--- src/rtl/mc_pkg.sv ---
// Shared definitions for the multicycle control sequencer.
// Contents: FSM state encoding, RV32I major opcodes, next-PC and write-back
// source selects, and a helper that recognises the supported opcodes.
package mc_pkg;

    typedef enum logic [2:0] {
        S_FETCH  = 3'd0,
        S_DECODE = 3'd1,
        S_EXEC   = 3'd2,
        S_MEM    = 3'd3,
        S_WB     = 3'd4,
        S_HALT   = 3'd5
    } state_e;

    typedef enum logic [1:0] {
        PC_PLUS4   = 2'd0,
        PC_IMM     = 2'd1,
        PC_RS1_IMM = 2'd2
    } pc_sel_e;

    typedef enum logic [1:0] {
        WB_ALU = 2'd0,
        WB_MEM = 2'd1,
        WB_PC4 = 2'd2,
        WB_IMM = 2'd3
    } wb_sel_e;

    localparam logic [6:0] OPC_LOAD   = 7'b0000011;
    localparam logic [6:0] OPC_STORE  = 7'b0100011;
    localparam logic [6:0] OPC_BRANCH = 7'b1100011;
    localparam logic [6:0] OPC_JAL    = 7'b1101111;
    localparam logic [6:0] OPC_JALR   = 7'b1100111;
    localparam logic [6:0] OPC_OP     = 7'b0110011;
    localparam logic [6:0] OPC_OP_IMM = 7'b0010011;
    localparam logic [6:0] OPC_LUI    = 7'b0110111;
    localparam logic [6:0] OPC_AUIPC  = 7'b0010111;
    localparam logic [6:0] OPC_SYSTEM = 7'b1110011;

    function automatic logic is_known_opcode(input logic [6:0] opc);
        case (opc)
            OPC_LOAD, OPC_STORE, OPC_BRANCH, OPC_JAL, OPC_JALR,
            OPC_OP, OPC_OP_IMM, OPC_LUI, OPC_AUIPC, OPC_SYSTEM: return 1'b1;
            default: return 1'b0;
        endcase
    endfunction

endpackage

--- src/rtl/mc_wait_timer.sv ---
// Memory-handshake watchdog.
// Counts cycles with an outstanding request (busy) that is not acknowledged
// (ready). expired pulses in the cycle whose un-acknowledged wait is the
// TIMEOUT_CYCLES-th one; an acknowledge in that same cycle suppresses it.
// Ports: clk, reset (sync, active-high), busy, ready, clear (state change),
//        expired (1-cycle pulse).
module mc_wait_timer #(
    parameter int TIMEOUT_CYCLES = 16
) (
    input  logic clk,
    input  logic reset,
    input  logic busy,
    input  logic ready,
    input  logic clear,
    output logic expired
);

    localparam int CW = $clog2(TIMEOUT_CYCLES + 1);
    localparam logic [CW-1:0] LIMIT    = CW'(TIMEOUT_CYCLES);
    localparam logic [CW-1:0] LIMIT_M1 = CW'(TIMEOUT_CYCLES - 1);

    logic [CW-1:0] count;

    // Saturate at the limit so the pulse cannot fire a second time.
    always_ff @(posedge clk) begin
        if (reset || clear || ready)
            count <= '0;
        else if (busy && count != LIMIT)
            count <= count + CW'(1);
    end

    assign expired = busy && !ready && !clear && (count == LIMIT_M1);

endmodule

--- src/rtl/mc_sequencer.sv ---
// Multicycle control sequencer for the RV32I core.
// Drives PC / IR / register-file / memory strobes from an explicit FSM,
// with a variable-latency ready/request memory handshake, a fetch stall,
// a bus watchdog, halting on SYSTEM or unknown opcodes, and cycle/instret
// counters.
// Ports: clk, reset (sync, active-high); opcode, branch_taken, mem_ready,
//        stall_req in; ir_en, pc_en, pc_sel, mem_req, mem_we, mem_addr_sel,
//        reg_we, wb_sel strobes out; state, halted, illegal_err,
//        timeout_err, cycle_count, instret status out.
module mc_sequencer #(
    parameter int CNT_W          = 32,
    parameter int TIMEOUT_CYCLES = 16,
    parameter bit HALT_ON_SYSTEM = 1'b1
) (
    input  logic             clk,
    input  logic             reset,
    input  logic [6:0]       opcode,
    input  logic             branch_taken,
    input  logic             mem_ready,
    input  logic             stall_req,
    output logic             ir_en,
    output logic             pc_en,
    output logic [1:0]       pc_sel,
    output logic             mem_req,
    output logic             mem_we,
    output logic             mem_addr_sel,
    output logic             reg_we,
    output logic [1:0]       wb_sel,
    output logic [2:0]       state,
    output logic             halted,
    output logic             illegal_err,
    output logic             timeout_err,
    output logic [CNT_W-1:0] cycle_count,
    output logic [CNT_W-1:0] instret
);
    import mc_pkg::*;

    state_e  state_q, state_d;
    pc_sel_e pc_sel_w;
    wb_sel_e wb_sel_w;
    logic    retire;
    logic    set_illegal;
    logic    fetch_pend;   // fetch request already raised and not yet acked
    logic    wd_expired;

    always_ff @(posedge clk) begin
        if (reset) begin
            state_q     <= S_FETCH;
            cycle_count <= '0;
            instret     <= '0;
            illegal_err <= 1'b0;
            timeout_err <= 1'b0;
            fetch_pend  <= 1'b0;
        end else begin
            state_q    <= state_d;
            fetch_pend <= (state_q == S_FETCH) && mem_req && !mem_ready;
            if (state_q != S_HALT)
                cycle_count <= cycle_count + CNT_W'(1);
            if (retire)
                instret <= instret + CNT_W'(1);
            if (set_illegal)
                illegal_err <= 1'b1;
            if (wd_expired)
                timeout_err <= 1'b1;
        end
    end

    always_comb begin
        state_d      = state_q;
        ir_en        = 1'b0;
        pc_en        = 1'b0;
        pc_sel_w     = PC_PLUS4;
        mem_req      = 1'b0;
        mem_we       = 1'b0;
        mem_addr_sel = 1'b0;
        reg_we       = 1'b0;
        wb_sel_w     = WB_ALU;
        retire       = 1'b0;
        set_illegal  = 1'b0;

        // A fired watchdog abandons whatever was in flight: no strobes,
        // straight to HALT on this edge.
        if (timeout_err && state_q != S_HALT) begin
            state_d = S_HALT;
        end else begin
            case (state_q)
                S_FETCH: begin
                    // Stall only before the request goes out; once raised,
                    // the request is held until acknowledged.
                    if (!stall_req || fetch_pend) begin
                        mem_req = 1'b1;
                        if (mem_ready) begin
                            ir_en   = 1'b1;
                            state_d = S_DECODE;
                        end
                    end
                end
                S_DECODE: begin
                    if (HALT_ON_SYSTEM && opcode == OPC_SYSTEM) begin
                        state_d = S_HALT;
                    end else if (!is_known_opcode(opcode)) begin
                        set_illegal = 1'b1;
                        state_d     = S_HALT;
                    end else begin
                        state_d = S_EXEC;
                    end
                end
                S_EXEC: begin
                    case (opcode)
                        OPC_LOAD, OPC_STORE: state_d = S_MEM;
                        OPC_BRANCH: begin
                            pc_en    = 1'b1;
                            pc_sel_w = branch_taken ? PC_IMM : PC_PLUS4;
                            retire   = 1'b1;
                            state_d  = S_FETCH;
                        end
                        // Only reachable when SYSTEM retires as a no-op.
                        OPC_SYSTEM: begin
                            pc_en   = 1'b1;
                            retire  = 1'b1;
                            state_d = S_FETCH;
                        end
                        default: state_d = S_WB;
                    endcase
                end
                S_MEM: begin
                    mem_req      = 1'b1;
                    mem_addr_sel = 1'b1;
                    mem_we       = (opcode == OPC_STORE);
                    if (mem_ready) begin
                        if (opcode == OPC_STORE) begin
                            pc_en   = 1'b1;
                            retire  = 1'b1;
                            state_d = S_FETCH;
                        end else begin
                            state_d = S_WB;
                        end
                    end
                end
                S_WB: begin
                    reg_we  = 1'b1;
                    pc_en   = 1'b1;
                    retire  = 1'b1;
                    state_d = S_FETCH;
                    case (opcode)
                        OPC_LOAD:          wb_sel_w = WB_MEM;
                        OPC_JAL, OPC_JALR: wb_sel_w = WB_PC4;
                        OPC_LUI:           wb_sel_w = WB_IMM;
                        default:           wb_sel_w = WB_ALU;
                    endcase
                    case (opcode)
                        OPC_JAL:  pc_sel_w = PC_IMM;
                        OPC_JALR: pc_sel_w = PC_RS1_IMM;
                        default:  pc_sel_w = PC_PLUS4;
                    endcase
                end
                S_HALT:  state_d = S_HALT;
                default: state_d = S_FETCH;
            endcase
        end
    end

    mc_wait_timer #(
        .TIMEOUT_CYCLES(TIMEOUT_CYCLES)
    ) u_wait_timer (
        .clk     (clk),
        .reset   (reset),
        .busy    (mem_req),
        .ready   (mem_ready),
        .clear   (state_d != state_q),
        .expired (wd_expired)
    );

    assign pc_sel = pc_sel_w;
    assign wb_sel = wb_sel_w;
    assign state  = state_q;
    assign halted = (state_q == S_HALT);

endmodule

--- config.mk ---
export PLATFORM = ihp-sg13g2
export DESIGN_NAME = mc_sequencer
export DESIGN_NICKNAME = d
export VERILOG_FILES = /design/src/rtl/mc_pkg.sv /design/src/rtl/mc_wait_timer.sv /design/src/rtl/mc_sequencer.sv
export SDC_FILE = /design/constraint.sdc
export NUM_CORES = 1
export LEC_CHECK = 0
export BUFFER_PORTS_ARGS = -buffer_cell sg13g2_buf_1
export CAP_MARGIN = 15
export CORE_MARGIN = 20
export CORE_UTILIZATION = 45
export DETAILED_ROUTE_END_ITERATION = 16
export PLACE_DENSITY = 0.79
export SKIP_LAST_GASP = 1
export SLEW_MARGIN = 0
export SYNTH_ARGS = -nofsm -noshare
export SYNTH_HDL_FRONTEND = slang
export SYNTH_HIERARCHICAL = 1
export SYNTH_SLANG_ARGS = --single-unit
--- constraint.sdc ---
create_clock -name clk -period 3.61 [get_ports clk]
set_input_delay 0.1805 -clock clk [delete_from_list [all_inputs] [get_ports clk]]
set_output_delay 0.1805 -clock clk [all_outputs]
set_load 0.1 [all_outputs]
==> results.sh, run 1 <==
export IMPL_setup_viol=0
export IMPL_drv_fanout=1
export IMPL_period_share_pct=56.05
export IMPL_path_cells="nand3b_1, and2_1, nor3_1, nand2_1, o21ai_1, buf_1"
export IMPL_dpl_cell_area_mm2=0.009437
export IMPL_via_count=4013
export IMPL_fin_crit_ns=2.024
export IMPL_slowest_stage="buf_1"
export IMPL_worstReg2RegStart="state[1]"
export IMPL_slew_headroom_pct=81.87
export IMPL_fp_dieH_um=177.8
export IMPL_arrival_ns=1.84
export IMPL_syn2layout_area_growth_pct=15.40
export IMPL_grt_overflow=0
export IMPL_post_synth_inst_count=527
export IMPL_finalMaxSlewViolations=0
export IMPL_synth_top_cell_by_area="dfrbpq_1"
export IMPL_first_pass_iters=4
export IMPL_share_comb_of_total_power_pct=6.6
export IMPL_worstSetupEndpointType="output pin"
export IMPL_start_kind="flop"
export IMPL_p_switching_uw=324.4
export IMPL_nWellTaps=0
export IMPL_n_antenna_cell=0
export IMPL_required_ns=3.43
export IMPL_clkPwrFrac_pct=30.9
export IMPL_portBuffers=91
export IMPL_grt_usage_pct=7.115
export IMPL_ant_nets=0
export IMPL_yosysWarnings=4
export IMPL_grt_pass1_vias=4027
export IMPL_clockBufferDepth=2
export IMPL_yosysMostFrequentCell="nor2_1"
export IMPL_drc=0
export IMPL_ctsResizeCount=0
export IMPL_dpl_hpwl_mm=12.94
export IMPL_finalSetupTns_ns=0
export IMPL_vias_per_cell=5.692
export IMPL_synth_seq_cells=75
export IMPL_cts_buffers=17
export IMPL_multi_input_comb_area_mm2=0.004240
export IMPL_regToRegSetupSlack_ns=1.75
export IMPL_synth_top_cell_area_share_pct=43.02
export IMPL_cts_root_buffer="buf_4"
export IMPL_path_clk_slew_ns=0.04
export IMPL_whs_ns=0.1337
export IMPL_grt_pass1_wl_mm=26.01
export IMPL_p_seq_share_pct=62.5
export IMPL_min_path_type="input pin to flop"
export IMPL_worstRegToRegCells=7
export IMPL_post_cts_setup_buffers=0
export IMPL_slowest_delay_ns=0.38
export IMPL_p_int_uw=1497
export IMPL_hold_path_startpoint="mem_ready"
export IMPL_p_leak_uw=0.5563
export IMPL_rr_endpoint="instret[30]"
export IMPL_drive_above_1_share_pct=5.674
export IMPL_final_nets=714
export IMPL_wl_per_cell_um=22.95
export IMPL_synth_area_leaders="dfrbpq_1 (43%), mux2_1 (6.8%), nor2_1 (6.6%)"
export IMPL_routed_wl_metal4_um=377
export IMPL_holdPathEnd="fetch_pend"
export IMPL_syn_area_mm2=0.008540
export IMPL_coreArea_mm2=0.01816
export IMPL_tightest_slew_ns=0.4546
export IMPL_initial_core_util_pct=47.02
export IMPL_clock_latency_ns=0.33
export IMPL_synth_ff_type="dfrbpq_1"
export IMPL_fmax_mhz=494.2
export IMPL_violations="fanout limit"
export IMPL_synth_common_cells="nor2_1 (78), dfrbpq_1 (75), nor2b_1 (33)"
export IMPL_seqCellArea_mm2=0.003674
export IMPL_h_tree_depth=4
export IMPL_p_per_area_mw_per_mm2=184.9
export IMPL_dpl_cell_count=683
export IMPL_drtIter0Drc=211
export IMPL_avgSynthCellArea_um2=16.21
export IMPL_gp_congestion=0.5497
export IMPL_path_class="flop to output pin"
export IMPL_finalHoldViolCount=0
export IMPL_num_fill_cells=1019
export IMPL_skew_ns=0.006467
export IMPL_grt_max_degree=17
export IMPL_fin_cells=705
export IMPL_antenna_found_initial=0
export IMPL_rows=35
export IMPL_drt_metal2_wl_mm=8.899
export IMPL_cap_violations=0
export IMPL_vdd_drop_max_mv=1.594
export IMPL_ys_types=35
export IMPL_synth_sequential_area_ratio_pct=43.02
export IMPL_status="finished, violations left"
export IMPL_postLayoutCellArea_mm2=0.009856
export IMPL_swShare_pct=17.80
export IMPL_dieArea_mm2=0.03160
export IMPL_total_power_uw=1822
export IMPL_path_max_fanout=6
export IMPL_ios=92
export IMPL_hold_depth=3
export IMPL_metal3_length_mm=6.901
export IMPL_drt_total_wl_mm=16.18
export IMPL_rsz0062_at_grt="false"
export IMPL_cts_tree="built"
export IMPL_cts_sinks=75
export IMPL_hold_buffers=0
export IMPL_dieWidth_um=177.8
## cell usage in the layout, fill, tap and decap left out
cell type	Yosys	layout
nor3_2	12	12
o21ai_1	22	22
nor4_1	5	5
nor2_2	2	2
nor4_2	7	7
nand3b_1	2	2
buf_8	8	16
nand4_1	25	25
buf_1	17	122
nor3_1	5	5
tiehi	2	75
a21oi_1	22	22
and3_1	6	6
mux2_1	32	32
a21o_1	2	2
and2_1	15	15
and4_1	13	13
nand2b_1	6	6
nand2_2	1	1
a221oi_1	3	3
dfrbpq_1	75	75
inv_1	17	22
nand2_1	29	29
a22oi_1	3	3
xor2_1	17	17
nand3_1	24	24
or3_1	14	14
nor2_1	78	78
or2_1	4	4
buf_4	8	1
xnor2_1	11	11
and2_2	1	1
nor2b_1	33	33
## critical path: cells and delay by family (launching register included)
kind | cells | cell delay [ns]
AND/OR/NAND/NOR | 4 | 0.80
AO/OA/AOI/OAI | 1 | 0.12
flip-flops | 1 | 0.22
buffers and inverters | 1 | 0.38
## cell families after synthesis
kind of cell	Yosys count	share of synthesized area [%]
flip-flops	75	43.02
XOR/XNOR	28	4.759
multiplexers	32	6.798
buffers and inverters	56	7.160
other	2	0.1700
AO/OA/AOI/OAI	52	5.862
AND/OR/NAND/NOR	282	32.23
## cell type report
type | instances | area share, %
inverters | 17 | 0.9389
clock inverters | 5 | 0.2761
multi-input cells | 394 | 43.02
tie cells | 75 | 5.523
flip-flops and latches | 75 | 37.28
repair buffers | 122 | 8.984
clock buffers | 17 | 3.976
## stage by stage
stage / utilization, % / worst slack (ns)
after floorplan: - / 1.301
after global placement: 51.96 / 1.847
after detailed placement: 51.96 / 1.754
after CTS: 54.27 / 1.560
after global routing: 54.27 / 1.433
final: 54.27 / 1.586
## state kept, by name (all words and copies together), names as in the netlist
| register | count |
|---|---|
| fetch_pend | 1 |
| timeout_err | 1 |
| illegal_err | 1 |
| u_wait_timer/count | 5 |
| state | 3 |
| cycle_count | 32 |
| instret | 32 |
## layer usage
metal	vias to the layer above	global-route usage, %	part of all wire, %
Metal1	2150	-	-
Metal4	0	0.04331	2.3
Metal3	83	10.55	43
Metal2	1780	18.85	55
Metal5	-	0	0
## worst max-delay path by stage
| stage | startpoint | endpoint | cells after the start |
|---|---|---|---|
| global placement | state[2] | instret[31] | 7 |
| floorplan | state[1] | timeout_err | 9 |
| global route | state[1] | pc_sel[0] | 6 |
| CTS | state[1] | pc_sel[0] | 6 |
| detailed placement | state[1] | instret[30] | 7 |
| finish | state[1] | pc_sel[0] | 6 |
## power groups by stage
stage               clock network [uW]  registers [uW]  logic [uW]
finish                             563            1140         119
CTS                                581            1140         118
floorplan                            0            1170        77.4
detailed placement                   0            1150         118
global route                       616            1140         131
global placement                     0            1150         114
Power figures use the tool's default switching activity.
==> run 2: changes to the inputs <==
- clock period: 3.61 -> 2.1 ns (I/O delays scaled with it)
==> run 2 against run 1 <==
The flow still finishes with violations (fanout limit). Cell count increased by 0.14%. Core utilization increased by 0.22 points. Clock power increased by 72%. Hold slack got worse by 0.055 ns. Combinational power increased by 74%. Clock skew decreased by 0.0017 ns. Die area unchanged. Global-route usage increased by 0.072 points. Via count decreased by 1.8%. Non-clock buffer count increased by 1. Power increased by 72%. Sequential power increased by 72%.
==> results.sh, run 2 (same netlist as run 1, synthesis figures left out) <==
export IMPL_grt_overflow=0
export IMPL_grt_pass1_vias=3992
export IMPL_violations="fanout limit"
export IMPL_drtIter0Drc=226
export IMPL_swShare_pct=17.82
export IMPL_n_antenna_cell=0
export IMPL_post_cts_setup_buffers=0
export IMPL_path_cells="nand3b_1, and2_1, nor3_1, and4_1, buf_1"
export IMPL_fmax_mhz=519.3
export IMPL_vias_per_cell=5.579
export IMPL_final_cell_mix="buf_1 (120), nor2_1 (77), dfrbpq_1 (75), tiehi (75), nor2b_1 (33)"
export IMPL_postLayoutCellArea_mm2=0.009896
export IMPL_drv_fanout=1
export IMPL_fin_crit_ns=1.925
export IMPL_initial_core_util_pct=47.02
export IMPL_p_per_area_mw_per_mm2=316.8
export IMPL_first_pass_iters=4
export IMPL_dpl_hpwl_mm=12.95
export IMPL_dieWidth_um=177.8
export IMPL_via_count=3939
export IMPL_cts_tree="built"
export IMPL_slew_headroom_pct=81.92
export IMPL_worstSetupEndpointType="output pin"
export IMPL_cap_violations=0
export IMPL_grt_usage_pct=7.188
export IMPL_cts_root_buffer="buf_4"
export IMPL_gp_congestion=0.5192
export IMPL_rsz0062_at_grt="false"
export IMPL_dieArea_mm2=0.03160
export IMPL_utilization_pct=54.49
export IMPL_cts_buffers=17
export IMPL_path_clk_slew_ns=0.04
export IMPL_grt_max_degree=17
export IMPL_p_leak_uw=0.5509
export IMPL_final_nets=715
export IMPL_fp_dieH_um=177.8
export IMPL_coreArea_mm2=0.01816
export IMPL_finalMaxSlewViolations=0
export IMPL_p_switching_uw=558.8
export IMPL_ant_nets=0
export IMPL_reg_top3="cycle_count: 32 flops, instret: 32 flops, u_wait_timer/count: 5 flops"
export IMPL_min_path_type="input pin to flop"
export IMPL_slowest_delay_ns=0.35
export IMPL_start_kind="flop"
export IMPL_finalHoldViolCount=0
export IMPL_nWellTaps=0
export IMPL_antenna_found_initial=0
export IMPL_clockBufferDepth=2
export IMPL_wl_per_cell_um=22.87
export IMPL_p_int_uw=2576
export IMPL_p_seq_share_pct=62.5
export IMPL_portBuffers=91
export IMPL_fin_cells=706
export IMPL_drive_above_1_share_pct=6.374
export IMPL_h_tree_depth=4
export IMPL_vdd_drop_max_mv=10.10
export IMPL_status="finished, violations left"
export IMPL_grt_pass1_wl_mm=26.17
export IMPL_syn2layout_area_growth_pct=15.87
export IMPL_finalSetupTns_ns=0
export IMPL_layout_commonest_cell="buf_1"
export IMPL_num_fill_cells=1039
export IMPL_path_class="flop to output pin"
export IMPL_share_comb_of_total_power_pct=6.6
export IMPL_dpl_cell_area_mm2=0.009458
export IMPL_drt_total_wl_mm=16.15
export IMPL_drc=0
export IMPL_clkPwrFrac_pct=30.9
export IMPL_ios=92
export IMPL_clock_latency_ns=0.34
export IMPL_arrival_ns=1.82
export IMPL_rows=35
export IMPL_tightest_slew_ns=0.4533
export IMPL_skew_ns=0.004724
export IMPL_setup_viol=0
export IMPL_period_share_pct=91.69
export IMPL_slowest_stage="buf_1"
export IMPL_cts_sinks=75
export IMPL_required_ns=2.00
export IMPL_dpl_cell_count=683
export IMPL_path_max_fanout=7
==> run 2: worst paths after layout <==
kind                from     endpoint  slack (ns)  cells past startpoint
max             state[2]    wb_sel[1]        0.17                      5
min            mem_ready   fetch_pend        0.08                      3
max reg2reg     state[2]  instret[15]        0.37                      7
min reg2reg  illegal_err  illegal_err        0.29                      2
==> run 2: layer usage <==
| layer | track usage (%) | routed length (um) |
|---|---|---|
| Metal2 | 18.94 | 8860 |
| Metal4 | 0.1299 | 426 |
| Metal3 | 10.67 | 6859 |
| Metal5 | 0 | 0 |
==> run 2: timing repair <==
action	4_1_cts	5_1_grt
gates resized for setup	0	1
hold buffers	1	0
endpoints found under the setup margin	0	1
hold endpoints to repair	1	0
==> run 2: power by group through the flow <==
| stage | clock network (uW) | logic, uW | registers (uW) |
|---|---|---|---|
| floorplan | 0 | 134 | 2020 |
| detailed placement | 0 | 203 | 1980 |
| CTS | 995 | 205 | 1960 |
| finish | 969 | 207 | 1960 |
| global route | 1050 | 226 | 1960 |
| global placement | 0 | 198 | 1980 |
==> run 2: through the flow <==
step,total power (uW),worst slack (ns),hold slack [ns]
after CTS,3159,0.1049,0.07502
after floorplan,2152,0.02140,0.2358
final,3135,0.1745,0.07889
after global routing,3237,0.001832,0.09435
after detailed placement,2183,0.3813,0.2947
after global placement,2176,0.4772,0.2840
==> run 2: area by class of cell <==
| class | count | area [um2] | area share (%) |
|---|---|---|---|
| Clock buffer | 17 | 391.9 | 3.960 |
| Inverter | 17 | 92.53 | 0.9351 |
| Tie cell | 75 | 544.3 | 5.501 |
| Timing Repair Buffer | 123 | 905.4 | 9.149 |
| Sequential cell | 75 | 3674 | 37.13 |
| Multi-Input combinational cell | 394 | 4260 | 43.05 |
| Clock inverter | 5 | 27.22 | 0.2750 |
==> run 2: worst max-delay path: cells and delay by family (launching register included) <==
| family | cells | cell delay, ns |
|---|---|---|
| DFF | 1 | 0.24 |
| and+or+nand+nor | 4 | 0.90 |
| buffers and inverters | 1 | 0.35 |
==> run 3: changes to the inputs <==
- CORE_ASPECT_RATIO: unset -> 1.4
==> run 3 against run 2 <==
The run still ends with fanout limit unresolved. Clock skew grew 0.0072 ns. Largest power group unchanged. Wire length grew 6.0%. Sequential power about the same. Clock power increased by 67%. Critical endpoint is now pc_sel[0]. Hold slack improved by 0.047 ns. Global-route usage grew 0.39 points. Core utilization rose by 1.0 points. Sequential share of layout area decreased by 1.2 points. Setup slack better by 0.0081 ns. Critical path type unchanged. Highest routed layer unchanged.
==> results.sh, run 3 (same netlist as run 1, synthesis figures left out) <==
export IMPL_status="finished, violations left"
export IMPL_violations="fanout limit"
export IMPL_finalMaxSlewViolations=0
export IMPL_rows=42
export IMPL_ctsResizeCount=0
export IMPL_grt_overflow=0
export IMPL_seqCellArea_mm2=0.003674
export IMPL_final_nets=714
export IMPL_metal3_length_mm=6.925
export IMPL_p_leak_uw=0.5601
export IMPL_multi_input_comb_area_mm2=0.004260
export IMPL_period_share_pct=91.31
export IMPL_fin_crit_ns=1.917
export IMPL_dieArea_mm2=0.03176
export IMPL_final_cell_mix="buf_1 (122), nor2_1 (77), dfrbpq_1 (75), tiehi (75), nor2b_1 (33)"
export IMPL_cts_buffers=17
export IMPL_cts_sinks=75
export IMPL_hold_buffers=0
export IMPL_path_class="flop to output pin"
export IMPL_wl_per_cell_um=24.27
export IMPL_required_ns=2.00
export IMPL_reg_top3="cycle_count: 32 flops, instret: 32 flops, u_wait_timer/count: 5 flops"
export IMPL_first_pass_iters=4
export IMPL_drv_fanout=1
export IMPL_nWellTaps=0
export IMPL_setup_viol=0
export IMPL_min_path_type="input pin to flop"
export IMPL_slew_headroom_pct=77.88
export IMPL_cts_root_buffer="buf_8"
export IMPL_arrival_ns=1.81
export IMPL_cts_tree="built"
export IMPL_finalHoldViolCount=0
export IMPL_cap_violations=0
export IMPL_skew_ns=0.01190
export IMPL_layout_commonest_cell="buf_1"
export IMPL_antenna_found_initial=0
export IMPL_finalSetupTns_ns=0
export IMPL_gp_congestion=0.5392
export IMPL_tightest_slew_ns=0.5546
export IMPL_grt_pass1_wl_mm=27.37
export IMPL_ant_nets=0
export IMPL_fp_dieH_um=203
export IMPL_grt_max_degree=17
export IMPL_routed_wl_metal4_um=708
export IMPL_clock_latency_ns=0.30
export IMPL_post_cts_setup_buffers=0
export IMPL_dpl_cell_area_mm2=0.009457
export IMPL_fmax_mhz=521.5
export IMPL_fin_cells=705
export IMPL_drt_total_wl_mm=17.11
export IMPL_n_antenna_cell=0
export IMPL_path_clk_slew_ns=0.03
export IMPL_whs_ns=0.1262
export IMPL_clockBufferDepth=2
export IMPL_h_tree_depth=4
export IMPL_drtIter0Drc=239
export IMPL_path_max_fanout=8
export IMPL_vias_per_cell=5.760
export IMPL_portBuffers=91
export IMPL_drive_above_1_share_pct=6.099
export IMPL_via_count=4061
export IMPL_start_kind="flop"
export IMPL_syn2layout_area_growth_pct=19.82
export IMPL_rsz0062_at_grt="false"
export IMPL_dpl_cell_count=683
export IMPL_drc=0
export IMPL_ios=92
export IMPL_dieWidth_um=156.4
export IMPL_grt_pass1_vias=4161
export IMPL_initial_core_util_pct=46.31
export IMPL_dpl_hpwl_mm=13.58
export IMPL_p_per_area_mw_per_mm2=370.7
export IMPL_drt_metal2_wl_mm=9.474
export IMPL_worstSetupEndpointType="output pin"
export IMPL_postLayoutCellArea_mm2=0.01023
export IMPL_coreArea_mm2=0.01844
export IMPL_num_fill_cells=1028
export IMPL_grt_usage_pct=7.574
export IMPL_vdd_drop_max_mv=5.061
-- run 3: through the flow --
step,setup slack (ns),utilization [%],total power [uW]
global route,0.01994,55.49,3916
global placement,0.5084,51.28,2177
floorplan,0.02140,-,2152
detailed placement,0.4257,51.28,2184
CTS,0.1605,55.49,3816
finish,0.1826,55.49,3794
-- run 3: cell type report --
class                      count  area share (%)
inverter                      17          0.9043
tie                           75           5.319
clock inverter                 5          0.2660
multi-input combinational    394           41.63
timing repair buffer         122           8.652
sequential                    75           35.90
clock buffer                  17           7.323
-- run 3: layer usage --
layer	share of wire, %	vias to the layer above	GRT usage (%)
Metal5	0	-	0
Metal4	4.1	0	0.2684
Metal3	40	125	10.83
Metal2	55	1785	20.20
Metal1	-	2151	-
-- run 3: power breakdown --
part | internal, uW | switching, uW
sequential | 1950 | 11.0
clock | 1150 | 477
combinational | 44.2 | 163
total | 3140 | 651
-- run 3: worst paths after layout --
path | start | endpoint | slack (ns) | depth (start not counted)
worst max-delay path | state[2] | pc_sel[0] | 0.18 | 6
worst min-delay path | opcode[1] | state[1] | 0.13 | 5
worst max register to register | state[2] | instret[17] | 0.41 | 6
worst min register to register | illegal_err | illegal_err | 0.31 | 2
-- run 3: worst max-delay path: stages, from the launching register on --
cell and delay [ns]:
dfrbpq_1 0.26, nand3b_1 0.29, and2_1 0.20, nor3_1 0.19, nand2_1 0.10, o21ai_1 0.10, buf_1 0.37
